==> src/rtl/cc_rd_fill_multi_sm.sv <==
// rtl/cc_rd_fill_multi_sm.sv - multi-channel CC_RD_FILL executor
// Answers one command with CSN, CC/~CC, then per enabled channel an ID word plus DDR3 fill data.
module cc_rd_fill_multi_sm #(
  parameter int NUM_CH    = 4,
  parameter int CH_W      = 2,
  parameter int HDR_W     = 152,
  parameter int ADDR_W    = 23,
  parameter int BCNT_W    = 24,
  parameter int TIMEOUT_W = 20
) (
  input  logic                    clk,
  input  logic                    reset,
  input  logic                    run_sm,
  input  logic [NUM_CH-1:0]       ch_mask,
  output logic                    sm_running,
  output logic                    sm_done,
  output logic [1:0]              err_code,
  output logic                    tx_tvalid,
  output logic                    tx_tlast,
  input  logic                    tx_tready,
  output logic                    send_csn,
  output logic                    send_cmd,
  output logic                    send_inv_cmd,
  output logic                    send_ch_id,
  output logic [CH_W-1:0]         ch_sel,
  input  logic [NUM_CH-1:0]       hdr_fifo_empty,
  output logic [NUM_CH-1:0]       hdr_fifo_rd_en,
  input  logic [NUM_CH*HDR_W-1:0] hdr_fifo_out,
  input  logic [ADDR_W-1:0]       fixed_addr,
  input  logic                    en_fixed_addr,
  input  logic                    acq_done_latch,
  output logic [ADDR_W-1:0]       ddr3_rd_start_addr,
  output logic [BCNT_W-1:0]       ddr3_rd_burst_cnt,
  output logic                    enable_reading,
  input  logic                    reading_done,
  output logic                    use_ddr3_data,
  input  logic                    aurora_ddr3_accept,
  input  logic                    initial_fill_num_wr,
  output logic                    seq_mismatch
);

  typedef enum logic [3:0] {
    S_IDLE, S_WAIT_ACQ, S_CHK, S_ERROR, S_ECHO_CSN, S_ECHO_CC,
    S_SEL_CH, S_LOAD_HDR, S_SEND_CH_ID, S_GET_DATA, S_NEXT_CH, S_DONE
  } state_t;

  state_t               state_q, state_d;
  logic [NUM_CH-1:0]    mask_q, mask_d, rem_q, rem_d;
  logic [CH_W-1:0]      ch_sel_q, ch_sel_d, first_ch;
  logic [1:0]           err_q, err_d;
  logic [ADDR_W-1:0]    addr_q, addr_d;
  logic [BCNT_W-1:0]    bcnt_q, bcnt_d;
  logic [BCNT_W+1:0]    wcnt_q, wcnt_d;
  logic [TIMEOUT_W-1:0] tmo_q, tmo_d;
  logic [11:0]          fill_q [NUM_CH];
  logic                 rd_done_meta_q, rd_done_q;
  logic                 fill_bump;
  logic [HDR_W-1:0]     hdr;

  assign hdr = hdr_fifo_out[int'(ch_sel_q)*HDR_W +: HDR_W];

  assign ch_sel             = run_sm ? ch_sel_q : '0;
  assign err_code           = run_sm ? err_q : 2'd0;
  assign ddr3_rd_start_addr = run_sm ? addr_q : '0;
  assign ddr3_rd_burst_cnt  = run_sm ? bcnt_q : '0;

  always_comb begin
    first_ch = '0;
    for (int i = NUM_CH-1; i >= 0; i--)
      if (rem_q[i]) first_ch = CH_W'(i);
  end

  always_comb begin
    state_d = state_q; mask_d = mask_q; rem_d = rem_q; ch_sel_d = ch_sel_q;
    err_d = err_q; addr_d = addr_q; bcnt_d = bcnt_q; wcnt_d = wcnt_q; tmo_d = tmo_q;
    sm_running = 1'b0; sm_done = 1'b0; tx_tvalid = 1'b0; tx_tlast = 1'b0;
    send_csn = 1'b0; send_cmd = 1'b0; send_inv_cmd = 1'b0; send_ch_id = 1'b0;
    hdr_fifo_rd_en = '0; enable_reading = 1'b0; use_ddr3_data = 1'b0;
    seq_mismatch = 1'b0; fill_bump = 1'b0;
    if (!run_sm) begin
      // Abort: everything returns to a clean idle, fill counters excepted.
      state_d = S_IDLE; err_d = '0; ch_sel_d = '0; addr_d = '0; bcnt_d = '0;
      rem_d = '0; mask_d = '0;
    end else begin
      sm_running = (state_q != S_IDLE);
      case (state_q)
        S_IDLE: begin
          state_d = S_WAIT_ACQ;
          mask_d  = ch_mask;
          err_d   = '0;
        end
        S_WAIT_ACQ: if (acq_done_latch) state_d = S_CHK;
        S_CHK: begin
          if (mask_q == '0 || |(mask_q & hdr_fifo_empty)) begin
            err_d   = 2'd1;
            state_d = S_ERROR;
          end else begin
            rem_d   = mask_q;
            state_d = S_ECHO_CSN;
          end
        end
        S_ERROR: state_d = S_ECHO_CSN;
        S_ECHO_CSN: begin
          send_csn = 1'b1;
          if (tx_tready) begin
            tx_tvalid = 1'b1;
            state_d   = S_ECHO_CC;
          end
        end
        S_ECHO_CC: begin
          send_cmd     = (err_q == 2'd0);
          send_inv_cmd = (err_q != 2'd0);
          if (tx_tready) begin
            tx_tvalid = 1'b1;
            tx_tlast  = (err_q != 2'd0);
            state_d   = (err_q != 2'd0) ? S_DONE : S_SEL_CH;
          end
        end
        S_SEL_CH: begin
          ch_sel_d = first_ch;
          state_d  = S_LOAD_HDR;
        end
        S_LOAD_HDR: begin
          hdr_fifo_rd_en[ch_sel_q] = 1'b1;
          addr_d       = en_fixed_addr ? fixed_addr : hdr[53 +: ADDR_W];
          bcnt_d       = hdr[HDR_W-1 -: BCNT_W];
          wcnt_d       = {hdr[HDR_W-1 -: BCNT_W], 2'b00};
          seq_mismatch = (hdr[11:0] != fill_q[ch_sel_q]);
          fill_bump    = 1'b1;
          rem_d[ch_sel_q] = 1'b0;
          tmo_d        = '0;
          state_d      = S_SEND_CH_ID;
        end
        S_SEND_CH_ID: begin
          send_ch_id = 1'b1;
          if (tx_tready) begin
            tx_tvalid = 1'b1;
            state_d   = S_GET_DATA;
          end
        end
        S_GET_DATA: begin
          enable_reading = 1'b1;
          use_ddr3_data  = 1'b1;
          if (aurora_ddr3_accept) begin
            tmo_d = '0;
            if (wcnt_q != '0) wcnt_d = wcnt_q - 1'b1;
          end else begin
            tmo_d = tmo_q + 1'b1;
          end
          if (rd_done_q && wcnt_q == '0) begin
            state_d = S_NEXT_CH;
          end else if (tmo_q == '1) begin
            err_d   = 2'd2;
            state_d = S_DONE;
          end
        end
        S_NEXT_CH: state_d = (rem_q != '0) ? S_SEL_CH : S_DONE;
        S_DONE: begin
          sm_done       = 1'b1;
          use_ddr3_data = (err_q == 2'd0);
          state_d       = S_IDLE;
        end
        default: state_d = S_IDLE;
      endcase
    end
  end

  always_ff @(posedge clk) begin
    if (reset) begin
      state_q <= S_IDLE; mask_q <= '0; rem_q <= '0; ch_sel_q <= '0; err_q <= '0;
      addr_q <= '0; bcnt_q <= '0; wcnt_q <= '0; tmo_q <= '0;
      rd_done_meta_q <= 1'b0; rd_done_q <= 1'b0;
    end else begin
      state_q <= state_d; mask_q <= mask_d; rem_q <= rem_d; ch_sel_q <= ch_sel_d;
      err_q <= err_d; addr_q <= addr_d; bcnt_q <= bcnt_d; wcnt_q <= wcnt_d; tmo_q <= tmo_d;
      rd_done_meta_q <= reading_done;
      rd_done_q      <= rd_done_meta_q;
    end
  end

  // Expected fill numbers survive aborts; only reset or an explicit write clears them.
  always_ff @(posedge clk) begin
    if (reset || initial_fill_num_wr) begin
      for (int i = 0; i < NUM_CH; i++) fill_q[i] <= '0;
    end else if (fill_bump) begin
      fill_q[ch_sel_q] <= fill_q[ch_sel_q] + 12'd1;
    end
  end

endmodule

==> config.mk <==
export PLATFORM = ihp-sg13g2
export DESIGN_NAME = cc_rd_fill_multi_sm
export DESIGN_NICKNAME = d
export VERILOG_FILES = /design/src/rtl/cc_rd_fill_multi_sm.sv
export SDC_FILE = /design/constraint.sdc
export NUM_CORES = 1
export LEC_CHECK = 0
export BUFFER_PORTS_ARGS = -buffer_cell sg13g2_buf_1
export CAP_MARGIN = 20
export CELL_PAD_IN_SITES_DETAIL_PLACEMENT = 0
export CELL_PAD_IN_SITES_GLOBAL_PLACEMENT = 1
export CORE_UTILIZATION = 34
export CTS_CLUSTER_DIAMETER = 50
export DETAILED_ROUTE_END_ITERATION = 8
export GPL_TIMING_DRIVEN = 0
export PLACE_DENSITY = 0.83
export RECOVER_POWER = 25
export REMOVE_ABC_BUFFERS = 1
export SETUP_SLACK_MARGIN = 0.02
export SYNTH_ARGS = -nofsm -noshare
export SYNTH_HDL_FRONTEND = slang
export SYNTH_SLANG_ARGS = --single-unit
==> constraint.sdc <==
create_clock -name clk -period 2.65 [get_ports clk]
set_input_delay 0.53 -clock clk [delete_from_list [all_inputs] [get_ports clk]]
set_output_delay 0.53 -clock clk [all_outputs]
set_load 0.01 [all_outputs]
==> ihp-sg13g2_excerpts/config.mk <==
# From ihp-sg13g2/config.mk (excerpt)
# The design's config.mk overrides what is set with ?=.
export DONT_USE_CELLS += \
sg13g2_lgcp_1 \
sg13g2_sighold \
sg13g2_slgcp_1 \
sg13g2_dfrbp_2
export IO_PLACER_V ?= Metal2
export IO_PLACER_H ?= Metal3
export CORE_MARGIN ?= 17.5
export PLACE_DENSITY ?= 0.65
export MIN_ROUTING_LAYER    ?= Metal2
export MAX_ROUTING_LAYER    ?= Metal5
==> ihp-sg13g2_excerpts/tech.lef <==
# From ihp-sg13g2/lef/sg13g2_tech.lef (excerpt)
LAYER Metal2
  TYPE ROUTING ;
  DIRECTION VERTICAL ;
  PITCH 0.48 ;
  WIDTH 0.20 ;
END Metal2
LAYER Metal3
  TYPE ROUTING ;
  DIRECTION HORIZONTAL ;
  PITCH 0.42 ;
  WIDTH 0.20 ;
END Metal3
LAYER Metal4
  TYPE ROUTING ;
  DIRECTION VERTICAL ;
  PITCH 0.48 ;
  WIDTH 0.20 ;
END Metal4
LAYER Metal5
  TYPE ROUTING ;
  DIRECTION HORIZONTAL ;
  PITCH 0.42 ;
  WIDTH 0.20 ;
END Metal5
# From ihp-sg13g2/lef/sg13g2_stdcell.lef (excerpt)
SITE CoreSite
  CLASS CORE ;
  SIZE 0.48 BY 3.78 ;
END CoreSite
==> ihp-sg13g2_excerpts/setRC.tcl <==
# From ihp-sg13g2/setRC.tcl (excerpt)
# Resistance in kohm and capacitance in pF, per um of wire. Final timing uses extracted values instead.
set_layer_rc -layer Metal2 -resistance 2.53519E-03 -capacitance 1.69121E-04
set_layer_rc -layer Metal3 -resistance 1.54329E-03 -capacitance 1.82832E-04
set_layer_rc -layer Metal4 -resistance 6.31424E-04 -capacitance 1.66454E-04
set_layer_rc -layer Metal5 -resistance 6.84051E-04 -capacitance 8.57431E-05
set_wire_rc -signal -resistance 2.07259E-03 -capacitance 1.73072E-04
set_wire_rc -clock -resistance 2.48603E-03 -capacitance 1.44812E-04
==> ihp-sg13g2_excerpts/cells.lib <==
/* Excerpt of the cell library that the flow read, with its values unchanged. It holds, for a
   selection of cell families, the type with the most instances after synthesis (run 1). Some cells
   of the worst setup path after layout (run 1) are included. Delay tables are given for some arcs
   of that path. Other cells, attributes and tables are omitted. */
/* ihp-sg13g2/lib/sg13g2_stdcell_typ_1p20V_25C.lib */
library (sg13g2_stdcell_typ_1p20V_25C) {
  delay_model : table_lookup;
  capacitive_load_unit (1,pf);
  leakage_power_unit : "1pW";
  time_unit : "1ns";
  voltage_unit : "1V";
  input_threshold_pct_fall : 50;
  input_threshold_pct_rise : 50;
  nom_temperature : 25;
  nom_voltage : 1.2;
  output_threshold_pct_fall : 50;
  output_threshold_pct_rise : 50;
  slew_lower_threshold_pct_fall : 20;
  slew_lower_threshold_pct_rise : 20;
  slew_upper_threshold_pct_fall : 80;
  slew_upper_threshold_pct_rise : 80;
  operating_conditions (sg13g2_stdcell_typ_1p20V_25C) {
    process : 1;
    temperature : 25;
    voltage : 1.2;
  }
  lu_table_template (TIMING_DELAY_7x7ds1) {
    variable_1 : input_net_transition;
    variable_2 : total_output_net_capacitance;
  }
  cell (sg13g2_buf_1) {
    area : 7.2576;
    cell_leakage_power : 110.317;
    pin (X) {
      direction : "output";
      function : "A";
    }
    pin (A) {
      direction : "input";
      capacitance : 0.00226339;
    }
  }
  cell (sg13g2_buf_2) {
    area : 9.072;
    pin (X) {
      direction : "output";
      function : "A";
      timing () {
        related_pin : "A";
        timing_sense : positive_unate;
        timing_type : combinational;
        cell_fall (TIMING_DELAY_7x7ds1) {
          index_1 ("0.0186, 0.0966, 0.174, 0.3294, 0.6408, 1.263, 2.5074");
          index_2 ("0.001, 0.0468, 0.078, 0.1296, 0.216, 0.36, 0.6");
          values ( \
            "0.0610477, 0.122568, 0.157706, 0.215185, 0.311077, 0.470558, 0.736255", \
            "0.0973287, 0.160149, 0.195372, 0.252816, 0.348678, 0.508213, 0.773823", \
            "0.121182, 0.185907, 0.221283, 0.278717, 0.374545, 0.533945, 0.799671", \
            "0.154834, 0.224317, 0.259635, 0.317004, 0.4127, 0.572011, 0.837483", \
            "0.200369, 0.278554, 0.314848, 0.371552, 0.466412, 0.625818, 0.890958", \
            "0.25536, 0.348347, 0.386094, 0.442896, 0.537948, 0.696205, 0.961124", \
            "0.323575, 0.436744, 0.478766, 0.539276, 0.635419, 0.794093, 1.05872" \
          );
        }
      }
    }
    pin (A) {
      direction : "input";
      capacitance : 0.00261926;
    }
  }
  cell (sg13g2_dfrbpq_1) {
    area : 48.9888;
    cell_leakage_power : 510.516;
    pin (Q) {
      direction : "output";
      function : "IQ";
      timing () {
        related_pin : "CLK";
        timing_sense : non_unate;
        timing_type : rising_edge;
        cell_rise (TIMING_DELAY_7x7ds1) {
          index_1 ("0.0186, 0.0966, 0.174, 0.3294, 0.6408, 1.263, 2.5074");
          index_2 ("0.001, 0.0234, 0.039, 0.0648, 0.108, 0.18, 0.3");
          values ( \
            "0.156312, 0.221556, 0.264872, 0.336742, 0.456284, 0.655461, 0.98727", \
            "0.193883, 0.259702, 0.303134, 0.374646, 0.494267, 0.693571, 1.02603", \
            "0.219552, 0.28525, 0.328671, 0.400172, 0.519756, 0.718981, 1.05283", \
            "0.258003, 0.323679, 0.367198, 0.438686, 0.558207, 0.75734, 1.0894", \
            "0.313349, 0.378983, 0.422406, 0.494019, 0.613563, 0.812697, 1.14462", \
            "0.389671, 0.455303, 0.498808, 0.570266, 0.689911, 0.889149, 1.22102", \
            "0.492522, 0.55849, 0.601935, 0.673454, 0.793027, 0.992345, 1.32417" \
          );
        }
      }
    }
    pin (CLK) {
      direction : "input";
      capacitance : 0.00276968;
    }
    pin (D) {
      direction : "input";
      capacitance : 0.00141962;
    }
    pin (RESET_B) {
      direction : "input";
      capacitance : 0.00508666;
    }
    ff (IQ,IQN) {
      clear : "RESET_B'";
      clocked_on : "CLK";
      next_state : "D";
    }
  }
  cell (sg13g2_nand2_1) {
    area : 7.2576;
    cell_leakage_power : 81.2456;
    pin (Y) {
      direction : "output";
      function : "!(A*B)";
    }
    pin (A) {
      direction : "input";
      capacitance : 0.00288593;
    }
    pin (B) {
      direction : "input";
      capacitance : 0.00297812;
    }
  }
  cell (sg13g2_nand2_2) {
    area : 10.8864;
    pin (Y) {
      direction : "output";
      function : "!(A*B)";
      timing () {
        related_pin : "B";
        timing_sense : negative_unate;
        timing_type : combinational;
        cell_fall (TIMING_DELAY_7x7ds1) {
          index_1 ("0.0186, 0.0966, 0.174, 0.3294, 0.6408, 1.263, 2.5074");
          index_2 ("0.001, 0.0468, 0.078, 0.1296, 0.216, 0.36, 0.6");
          values ( \
            "0.0335398, 0.133185, 0.199677, 0.309473, 0.493418, 0.799786, 1.31017", \
            "0.0573555, 0.170153, 0.237361, 0.347459, 0.53152, 0.838136, 1.34871", \
            "0.0707263, 0.201703, 0.271956, 0.383336, 0.567648, 0.874229, 1.38559", \
            "0.0874377, 0.253501, 0.332187, 0.450887, 0.638709, 0.946017, 1.45676", \
            "0.109149, 0.33448, 0.431088, 0.567201, 0.771483, 1.08904, 1.60204", \
            "0.141235, 0.454795, 0.580609, 0.752435, 0.993675, 1.34648, 1.8855", \
            "0.190172, 0.620193, 0.797667, 1.02807, 1.33693, 1.76615, 2.37824" \
          );
        }
      }
    }
    pin (A) {
      direction : "input";
      capacitance : 0.00559162;
    }
    pin (B) {
      direction : "input";
      capacitance : 0.00571313;
    }
  }
  cell (sg13g2_nor2_1) {
    area : 7.2576;
    cell_leakage_power : 82.9235;
    pin (Y) {
      direction : "output";
      function : "!(A+B)";
    }
    pin (A) {
      direction : "input";
      capacitance : 0.00304068;
    }
    pin (B) {
      direction : "input";
      capacitance : 0.00291906;
    }
  }
  cell (sg13g2_o21ai_1) {
    area : 9.072;
    cell_leakage_power : 126.64;
    pin (Y) {
      direction : "output";
      function : "!((A1+A2)*B1)";
    }
    pin (A1) {
      direction : "input";
      capacitance : 0.00337155;
    }
    pin (A2) {
      direction : "input";
      capacitance : 0.0033406;
    }
    pin (B1) {
      direction : "input";
      capacitance : 0.00320963;
    }
  }
}
Cells and area after synthesis (run 1), for the excerpt's cell types
{"cell_type": "dfrbpq_1", "n": 161, "total_area_um2": 7887.2}
{"cell_type": "nand2_1", "n": 150, "total_area_um2": 1088.6}
{"cell_type": "nor2_1", "n": 124, "total_area_um2": 899.9}
{"cell_type": "o21ai_1", "n": 99, "total_area_um2": 898.1}
{"cell_type": "buf_1", "n": 93, "total_area_um2": 675.0}
{"cell_type": "buf_2", "n": 3, "total_area_um2": 27.2}
{"cell_type": "types not in the excerpt (25)", "n": 515, "total_area_um2": 7391.4}
{"cell_type": "total", "n": 1145, "total_area_um2": 18867.5}

Cell delays on the worst setup path of the routed design (run 1)
Loads are pin plus wire capacitance. Wire resistance can move a delay away from a plain table lookup.
{"block": "layout_launch", "path_type": "register -> output", "launch_clk_at_ns": 0.3635}
{"cell_type": "dfrbpq_1", "arc": "CLK to Q", "edge_in_out": "rise to rise", "wire_delay_in_ns": 0.0000, "in_slew_ns": 0.0264, "load_pF": 0.0085, "arc_delay_ns": 0.1818, "out_arrival_ns": 0.5453}
{"cell_type": "buf_1", "arc": "A to X", "edge_in_out": "rise to rise", "wire_delay_in_ns": 0.0001, "in_slew_ns": 0.0443, "load_pF": 0.0397, "arc_delay_ns": 0.1716, "out_arrival_ns": 0.7169}
{"cell_type": "buf_1", "arc": "A to X", "edge_in_out": "rise to rise", "wire_delay_in_ns": 0.0007, "in_slew_ns": 0.1667, "load_pF": 0.0349, "arc_delay_ns": 0.2006, "out_arrival_ns": 0.9183}
{"cell_type": "buf_1", "arc": "A to X", "edge_in_out": "rise to rise", "wire_delay_in_ns": 0.0004, "in_slew_ns": 0.1481, "load_pF": 0.0331, "arc_delay_ns": 0.1906, "out_arrival_ns": 1.1093}
{"cell_type": "and3_1", "arc": "B to X", "edge_in_out": "rise to rise", "wire_delay_in_ns": 0.0004, "in_slew_ns": 0.1410, "load_pF": 0.0118, "arc_delay_ns": 0.1800, "out_arrival_ns": 1.2896}
{"cell_type": "nand2_2", "arc": "B to Y", "edge_in_out": "rise to fall", "wire_delay_in_ns": 0.0001, "in_slew_ns": 0.0658, "load_pF": 0.0407, "arc_delay_ns": 0.1407, "out_arrival_ns": 1.4304}
{"cell_type": "buf_2", "arc": "A to X", "edge_in_out": "fall to fall", "wire_delay_in_ns": 0.0004, "in_slew_ns": 0.1909, "load_pF": 0.0675, "arc_delay_ns": 0.2113, "out_arrival_ns": 1.6422}
{"cell_type": "nor2_2", "arc": "A to Y", "edge_in_out": "fall to rise", "wire_delay_in_ns": 0.0042, "in_slew_ns": 0.1134, "load_pF": 0.0328, "arc_delay_ns": 0.1698, "out_arrival_ns": 1.8161}
{"cell_type": "buf_1", "arc": "A to X", "edge_in_out": "rise to rise", "wire_delay_in_ns": 0.0006, "in_slew_ns": 0.1566, "load_pF": 0.0169, "arc_delay_ns": 0.1462, "out_arrival_ns": 1.9630}
{"block": "layout_path_end", "arrival_time_ns": 1.9634, "required_time_ns": 2.1200, "setup_slack_ns": 0.1566}

==> results of run 1 <==
Yosys cell counts (2+ instances only):
cell / n / area share [%]
dfrbpq_1: 161 / 42
nand2_1: 150 / 5.8
nor2_1: 124 / 4.8
o21ai_1: 99 / 4.8
buf_1: 93 / 3.6
a21oi_1: 91 / 4.4
mux4_1: 71 / 14
and2_1: 64 / 3.1
nor3_1: 55 / 2.6
mux2_1: 30 / 2.9
inv_1: 26 / 0.75
xnor2_1: 25 / 1.9
nand4_1: 21 / 1.2
nand2b_1: 19 / 0.91
nor2b_1: 17 / 0.82
nand3_1: 16 / 0.77
nor4_1: 13 / 0.75
a22oi_1: 12 / 0.69
or2_1: 11 / 0.53
a21o_1: 10 / 0.67
and3_1: 7 / 0.47
xor2_1: 7 / 0.54
nand3b_1: 5 / 0.34
or4_1: 5 / 0.38
a221oi_1: 3 / 0.23
buf_2: 3 / 0.14
and4_1: 2 / 0.15
buf_16: 2 / 0.48
final cells by class:
| type | count | share of cell area (%) |
|---|---|---|
| multi-input combinational | 858 | 41.7 |
| timing repair buffer | 457 | 13.8 |
| clock inverter | 1 | 0.0226 |
| inverter | 26 | 0.588 |
| tie | 161 | 4.85 |
| clock buffer | 49 | 6.25 |
| sequential | 161 | 32.8 |
layer usage:
layer / vias to the layer above / part of all wire, % / GRT usage, %
Metal2: 4688 / 52 / 22.6
Metal3: 251 / 45 / 15.1
Metal5: - / 0.11 / 0
Metal1: 5191 / - / -
Metal4: 4 / 2.6 / 0.123
cells by family (layout without fill, tap and decap cells):
group / count (synthesis) / count (layout) / synth area share (%)
DFF: 161 / 161 / 41.8
other: 1 / 161 / 0.0385
muxes: 101 / 101 / 17.2
and+or+nand+nor: 510 / 510 / 22.7
AOI/OAI and AO/OA: 215 / 215 / 10.7
xor gates and xnor gates: 32 / 32 / 2.46
buffers and inverters: 125 / 533 / 5.03
registers in the layout, indices dropped and copies added (netlist names), named ones only:
name and cells:
ch_sel_q 2, state_q 4, tmo_q 20, rd_done_meta_q 1, wcnt_q 26, err_q 2
bcnt_q 24, mask_q 4, fill_q 48, addr_q 23, rem_q 4, rd_done_q 1
cells in the final DEF (no fill, tap or decap):
cell type,Yosys,routed
a221oi_1,3,3
and2_1,64,64
xnor2_1,25,25
or2_1,11,11
buf_1,93,451
nor2_2,0,2
nor3_1,55,55
nor4_2,1,1
or4_1,5,5
buf_2,3,6
tiehi,1,161
mux4_1,71,71
inv_1,26,27
and3_1,7,7
and4_1,2,2
nand3b_1,5,5
a22oi_1,12,12
nand4_1,21,21
buf_16,2,16
buf_8,0,33
nand2_2,0,1
mux2_1,30,30
nand2b_1,19,19
a21oi_1,91,91
a21o_1,10,10
xor2_1,7,7
nor2b_1,17,17
nor2_1,124,122
dfrbpq_1,161,161
nor4_1,13,13
nand2_1,150,149
nand3_1,16,16
o21ai_1,99,99
power by group:
group | switching [uW] | total [uW] | internal, uW
Combinational | 166 | 308 | 142
Clock | 833 | 2620 | 1790
Sequential | 2.72 | 3300 | 3300
worst max-delay path, delay by kind of cell (launching register included):
family / cells / cell delay [ns]
and+or+nand+nor: 3 / 0.49
DFF: 1 / 0.18
buffers and inverters: 5 / 0.92
through the flow:
step                instance area, sq um  total power (uW)  worst slack, ns
floorplan                          19200              3460           -0.362
global placement                   21700              3610            -1.38
detailed placement                 22500              3630           -0.166
CTS                                24100              6250           0.0418
global route                       24100              6410           0.0125
finish                             24100              6230            0.157
path summary, 6_finish.rpt:
path / startpoint / endpoint / slack [ns] / cells after the start
setup / recovery: state_q[1] / hdr_fifo_rd_en[0] / 0.16 / 8
hold / removal: rd_done_meta_q / rd_done_q / 0.26 / 1
setup reg to reg: state_q[1] / wcnt_q[15] / 0.32 / 12
hold reg to reg: rd_done_meta_q / rd_done_q / 0.26 / 1
what timing repair did:
item | in CTS | in global routing
gates cloned | 0 | 0
endpoints found under the hold margin | 0 | 0
gates resized for setup | 5 | 5
endpoints found under the setup margin | 4 | 4
==> summary.md, run 1 <==
| Metric | Value |
|---|---|
| Status | `finished, violations left` |
| Failing checks | `fanout limit` |
| GRT Total Usage | `9.27%` |
| Vias/cell | `5.92` |
| Distinct cells, synth | `31` |
| Final setup violation count | `0` |
| Hold crit path type | `reg -> reg` |
| Critical path data arrival time | `1.96 ns` |
| Die area | `73200 sq um` |
| Crit-path max FO | `8` |
| Max-fanout violation count | `1` |
| Routed WL | `53200 um` |
| Vias in the first global route | `10400` |
| CTS tree | `built` |
| Metal2 Routed Length | `27600 um` |
| Fin crit share | `94.1%` |
| Clk slew on worst S/H paths | `0.03 ns` |
| Metal3 wire len | `24200 um` |
| Layout Utilization | `44.4%` |
| Worst-margin pin slew | `0.541 ns` |
| CP max stage delay | `0.21 ns` |
| Hold Buf Count CTS | `0` |
| Final antenna-violating net count | `0` |
| CTS H-tree lvls | `5` |
| CP dominant cell by count | `buf_1` |
| #FFs+latches synth | `161` |
| Final hold slack | `0.256 ns` |
| Row count | `61` |
| Pre-antenna DRT Iters | `4` |
| First-pass GRT wire length | `78400 um` |
| Clock latency on the worst-skew pair | `0.37 ns` |
| Kind of critical path | `reg -> out` |
| TritonCTS Sinks | `161` |
| Root Buffer | `buf_8` |
| Fillers | `3341` |
| Tap cells | `0` |
| Final-report max-slew violation count | `0` |
| Minimum clock period | `2.49 ns` |
| Share of cells above drive strength 1 | `3.44%` |
| RSZ-0062 raised after global routing | `true` |
| # Post-CTS Setup Buffers | `0` |
| Wirelength per Cell | `31.1 um` |
| Via count | `10100` |
| CP required | `2.12 ns` |
| Final Net Count | `2362` |
| DIE HEIGHT | `271 um` |
| Detailed-route DRC error count | `0` |
| Post-DP HPWL | `44200 um` |
| I/O Pins | `714` |
| Final Non-Filler Cells | `1713` |
| Max transition margin | `78.4%` |
| Synth Instances | `1145` |
| Startpoint types | `flip-flop` |
| CTS Buf Count | `49` |
| Yosys warns | `1` |
| Setup TNS | `0 ns` |
| Worst vdd ir | `3.89 mV` |
| CP max-delay cell | `buf_2` |
| Critical path endpoint category | `output port` |
| Dpl cells | `1664` |
| Final hold vios | `0` |
| Die Wd | `271 um` |
| Gr ovfl total | `0` |
| Buffers on Ports | `341` |
| Main synth FF type | `dfrbpq_1` |
| P_leak | `1.99 uW` |
| Area growth syn-to-layout | `27.6%` |
| Metal4 wire length | `1370 um` |
| Area of the multi-input gates | `10000 sq um` |
| Sequential cell area fraction in the yosys report | `41.8%` |
| Clk_skew | `0.0146 ns` |
| Synth Cell Area | `18900 sq um` |
| Clock Tree Buf Depth | `3` |
| Initial drt markers | `596` |
| FF+latch area | `7890 sq um` |
| CORE AREA | `54200 sq um` |
| Final Wtd Congestion | `0.548` |
| Initial Util | `34.8%` |
| PD cells | `259 nW/um^2` |
| Max-cap violation count | `0` |
| Syn Area/Cell | `16.5 sq um` |
| Cell chain of the critical path | `buf_1 -> buf_1 -> buf_1 -> and3_1 -> nand2_2 -> buf_2 -> nor2_2 -> buf_1` |
| Antenna cells | `0` |
| Initial antenna violation count | `0` |
| Max Clk Rate | `401 MHz` |
| Largest net degree at the start of global routing | `17` |
(Power assumes the default switching activity.)
==> run 2: changes to the inputs <==
--- a/config.mk
+++ b/config.mk
@@ -5,6 +5,7 @@
 export SDC_FILE = /design/constraint.sdc
 export NUM_CORES = 1
 export LEC_CHECK = 0
+export ABC_AREA = 1
 export BUFFER_PORTS_ARGS = -buffer_cell sg13g2_buf_1
 export CAP_MARGIN = 20
 export CELL_PAD_IN_SITES_DETAIL_PLACEMENT = 0
@@ -13,7 +14,7 @@
 export CTS_CLUSTER_DIAMETER = 50
 export DETAILED_ROUTE_END_ITERATION = 8
 export GPL_TIMING_DRIVEN = 0
-export PLACE_DENSITY = 0.83
+export PLACE_DENSITY = 0.86
 export RECOVER_POWER = 25
 export REMOVE_ABC_BUFFERS = 1
 export SETUP_SLACK_MARGIN = 0.02
==> summary.md, run 2 <==
| Metric | Value |
|---|---|
| Die Wd | `268 um` |
| Clk_skew | `0.00814 ns` |
| Critical path endpoint category | `flip-flop` |
| Largest family of logic cells by synthesized area | `simple AND/OR/NAND/NOR gates` |
| Compound-cell area share of the yosys netlist | `18.9%` |
| TritonCTS Sinks | `161` |
| Minimum clock period | `2.60 ns` |
| Vias in the first global route | `11700` |
| Top Registers | `fill_q (48), wcnt_q (26), bcnt_q (24)` |
| I/O Pins | `714` |
| CTS H-tree lvls | `5` |
| P_leak | `1.90 uW` |
| Worst-margin pin slew | `0.308 ns` |
| Post-DP HPWL | `46500 um` |
| Gr ovfl total | `0` |
| PD cells | `253 nW/um^2` |
| Clk slew on worst S/H paths | `0.03 ns` |
| Post-synth top area share | `42.9%` |
| Final Wtd Congestion | `0.603` |
| Synth Cell Area | `18400 sq um` |
| Initial antenna violation count | `0` |
| Yosys warns | `1` |
| Max-cap violation count | `0` |
| Max reg flops | `48` |
| Clock latency on the worst-skew pair | `0.37 ns` |
| #FFs+latches synth | `161` |
| Register with the most flip-flops | `fill_q` |
| Fin crit share | `97.9%` |
| Final Non-Filler Cells | `2063` |
| Initial Util | `34.3%` |
| Synth Instances | `1377` |
| Failing checks | `fanout limit` |
| Critical path data arrival time | `2.84 ns` |
| CP required | `2.89 ns` |
| Dpl cells | `1923` |
| CTS tree | `built` |
| Distinct cells, synth | `38` |
| DIE HEIGHT | `268 um` |
| Status | `finished, violations left` |
| Initial drt markers | `671` |
| List of most frequent post-synthesis cells | `277 x nand2_1, 161 x dfrbpq_1, 151 x inv_1, 100 x a21oi_1, 100 x o21ai_1` |
| Root Buffer | `buf_8` |
| Layout Utilization | `46.7%` |
| CORE AREA | `53600 sq um` |
| Crit-path max FO | `4` |
| CP dominant cell by count | `buf_1` |
| Pre-antenna DRT Iters | `5` |
| Share of cells above drive strength 1 | `7.80%` |
| Count leader, synth | `nand2_1` |
| GRT Total Usage | `10.4%` |
| Synth area leaders | `dfrbpq_1 43%, nand2_1 11%, a22oi_1 5.7%, a21oi_1 4.9%, o21ai_1 4.9%` |
| Kind of critical path | `reg -> reg` |
| Buffers on Ports | `341` |
| Startpoint types | `flip-flop` |
| Wirelength per Cell | `28.5 um` |
| RSZ-0062 raised after global routing | `true` |
| Commonest non-fill, non-tap cell in the layout | `buf_1` |
| Simple-gate share of the synthesized area | `27.2%` |
| Max transition margin | `87.7%` |
| Sequential cell area fraction in the yosys report | `42.9%` |
| CTS Buf Count | `49` |
| Final hold vios | `0` |
| Hold crit path type | `reg -> reg` |
| Clock Tree Buf Depth | `3` |
| Final antenna-violating net count | `0` |
| Area growth syn-to-layout | `36.0%` |
| Worst vdd ir | `5.12 mV` |
| Die area | `71600 sq um` |
| Routed WL | `58700 um` |
| CP max stage delay | `0.21 ns` |
| Max-fanout violation count | `1` |
| Post-synthesis mux area share | `0.0986%` |
| XOR/XNOR share of the synthesized area | `1.26%` |
| Final-report max-slew violation count | `0` |
| Syn Area/Cell | `13.4 sq um` |
| Largest area contributor in the netlist | `dfrbpq_1` |
| Final Net Count | `2712` |
| Via count | `11800` |
| CP max-delay cell | `dfrbpq_1` |
| Row count | `61` |
| Detailed-route DRC error count | `0` |
| Most frequent cells in the layout | `532 x buf_1, 273 x nand2_1, 161 x tiehi` |
| Max Clk Rate | `385 MHz` |
| Antenna cells | `0` |
| Largest net degree at the start of global routing | `17` |
| Tap cells | `0` |
| Main synth FF type | `dfrbpq_1` |
| First-pass GRT wire length | `86200 um` |
| Vias/cell | `5.73` |
| Final setup violation count | `0` |
==> run 2: cell count changes after synthesis, moves of 34 or more <==
cell      before  now
and2_1        64   20
a22oi_1       12   96
nand2_1      150  277
nor2_1       124   90
a221oi_1       3   37
nand3_1       16   73
inv_1         26  151
mux4_1        71    0
==> run 2: logic make-up after synthesis <==
group           count (synthesis)
simple gates                  604
other cells                     1
flops                         161
compound gates                339
xor+xnor                       16
mux                             1
buf+inv                       255
==> run 2: worst max-delay path: cells and delay by family (launching register included) <==
family / cells / cell delay [ns]
buffers and inverters: 17 / 1.30
flip-flops: 1 / 0.21
AO/OA/AOI/OAI: 3 / 0.24
AND/OR/NAND/NOR: 6 / 0.72
==> run 2: what timing repair did <==
item | in CTS | in global routing
setup buffers | 69 | 45
resized for setup | 92 | 37
hold buffers | 0 | 0
endpoints found under the setup margin | 103 | 35
pin swaps | 15 | 23
==> run 2: final timing paths <==
check	start	endpoint	slack (ns)	cells after the start
setup / recovery	wcnt_q[0]	wcnt_q[12]	0.05	26
hold reg to reg	rd_done_meta_q	rd_done_q	0.26	1
hold / removal	rd_done_meta_q	rd_done_q	0.26	1
setup reg to reg	wcnt_q[0]	wcnt_q[12]	0.05	26
==> run 2: layout make-up <==
class,count,area [sq um]
timing repair buffer,571,4700
inverter,160,929
tie,161,1170
clock inverter,1,5.44
multi-input combinational,960,8810
sequential,161,7890
fill,3316,28600
clock buffer,49,1500
==> run 2: layer usage <==
metal / up-vias / GRT usage [%] / wire length, um
Metal5: - / 0 / 43
Metal1: 5976 / - / -
Metal4: 8 / 0.210 / 2550
Metal3: 399 / 17.7 / 27800
Metal2: 5434 / 24.3 / 28300
==> run 2: report_power, final <==
group	switching (uW)	total [uW]	internal [uW]
clock network	845	2640	1790
registers	9.09	3320	3310
logic	228	381	153
==> run 2: per-stage QoR <==
stage	TNS, ns	total power, uW	setup WS, ns	cell area (sq um)	hold WS (ns)
2_1_floorplan	-42.13	3510	-0.687	18700	0.243
3_3_place_gp	-337.47	3670	-2.90	21200	0.255
4_1_cts	-0.199	6330	-0.108	24700	0.266
6_report	0	6340	0.0549	25000	0.261
3_5_place_dp	-25.94	3700	-0.704	22200	0.258
5_1_grt	-0.858	6520	-0.189	25000	0.268
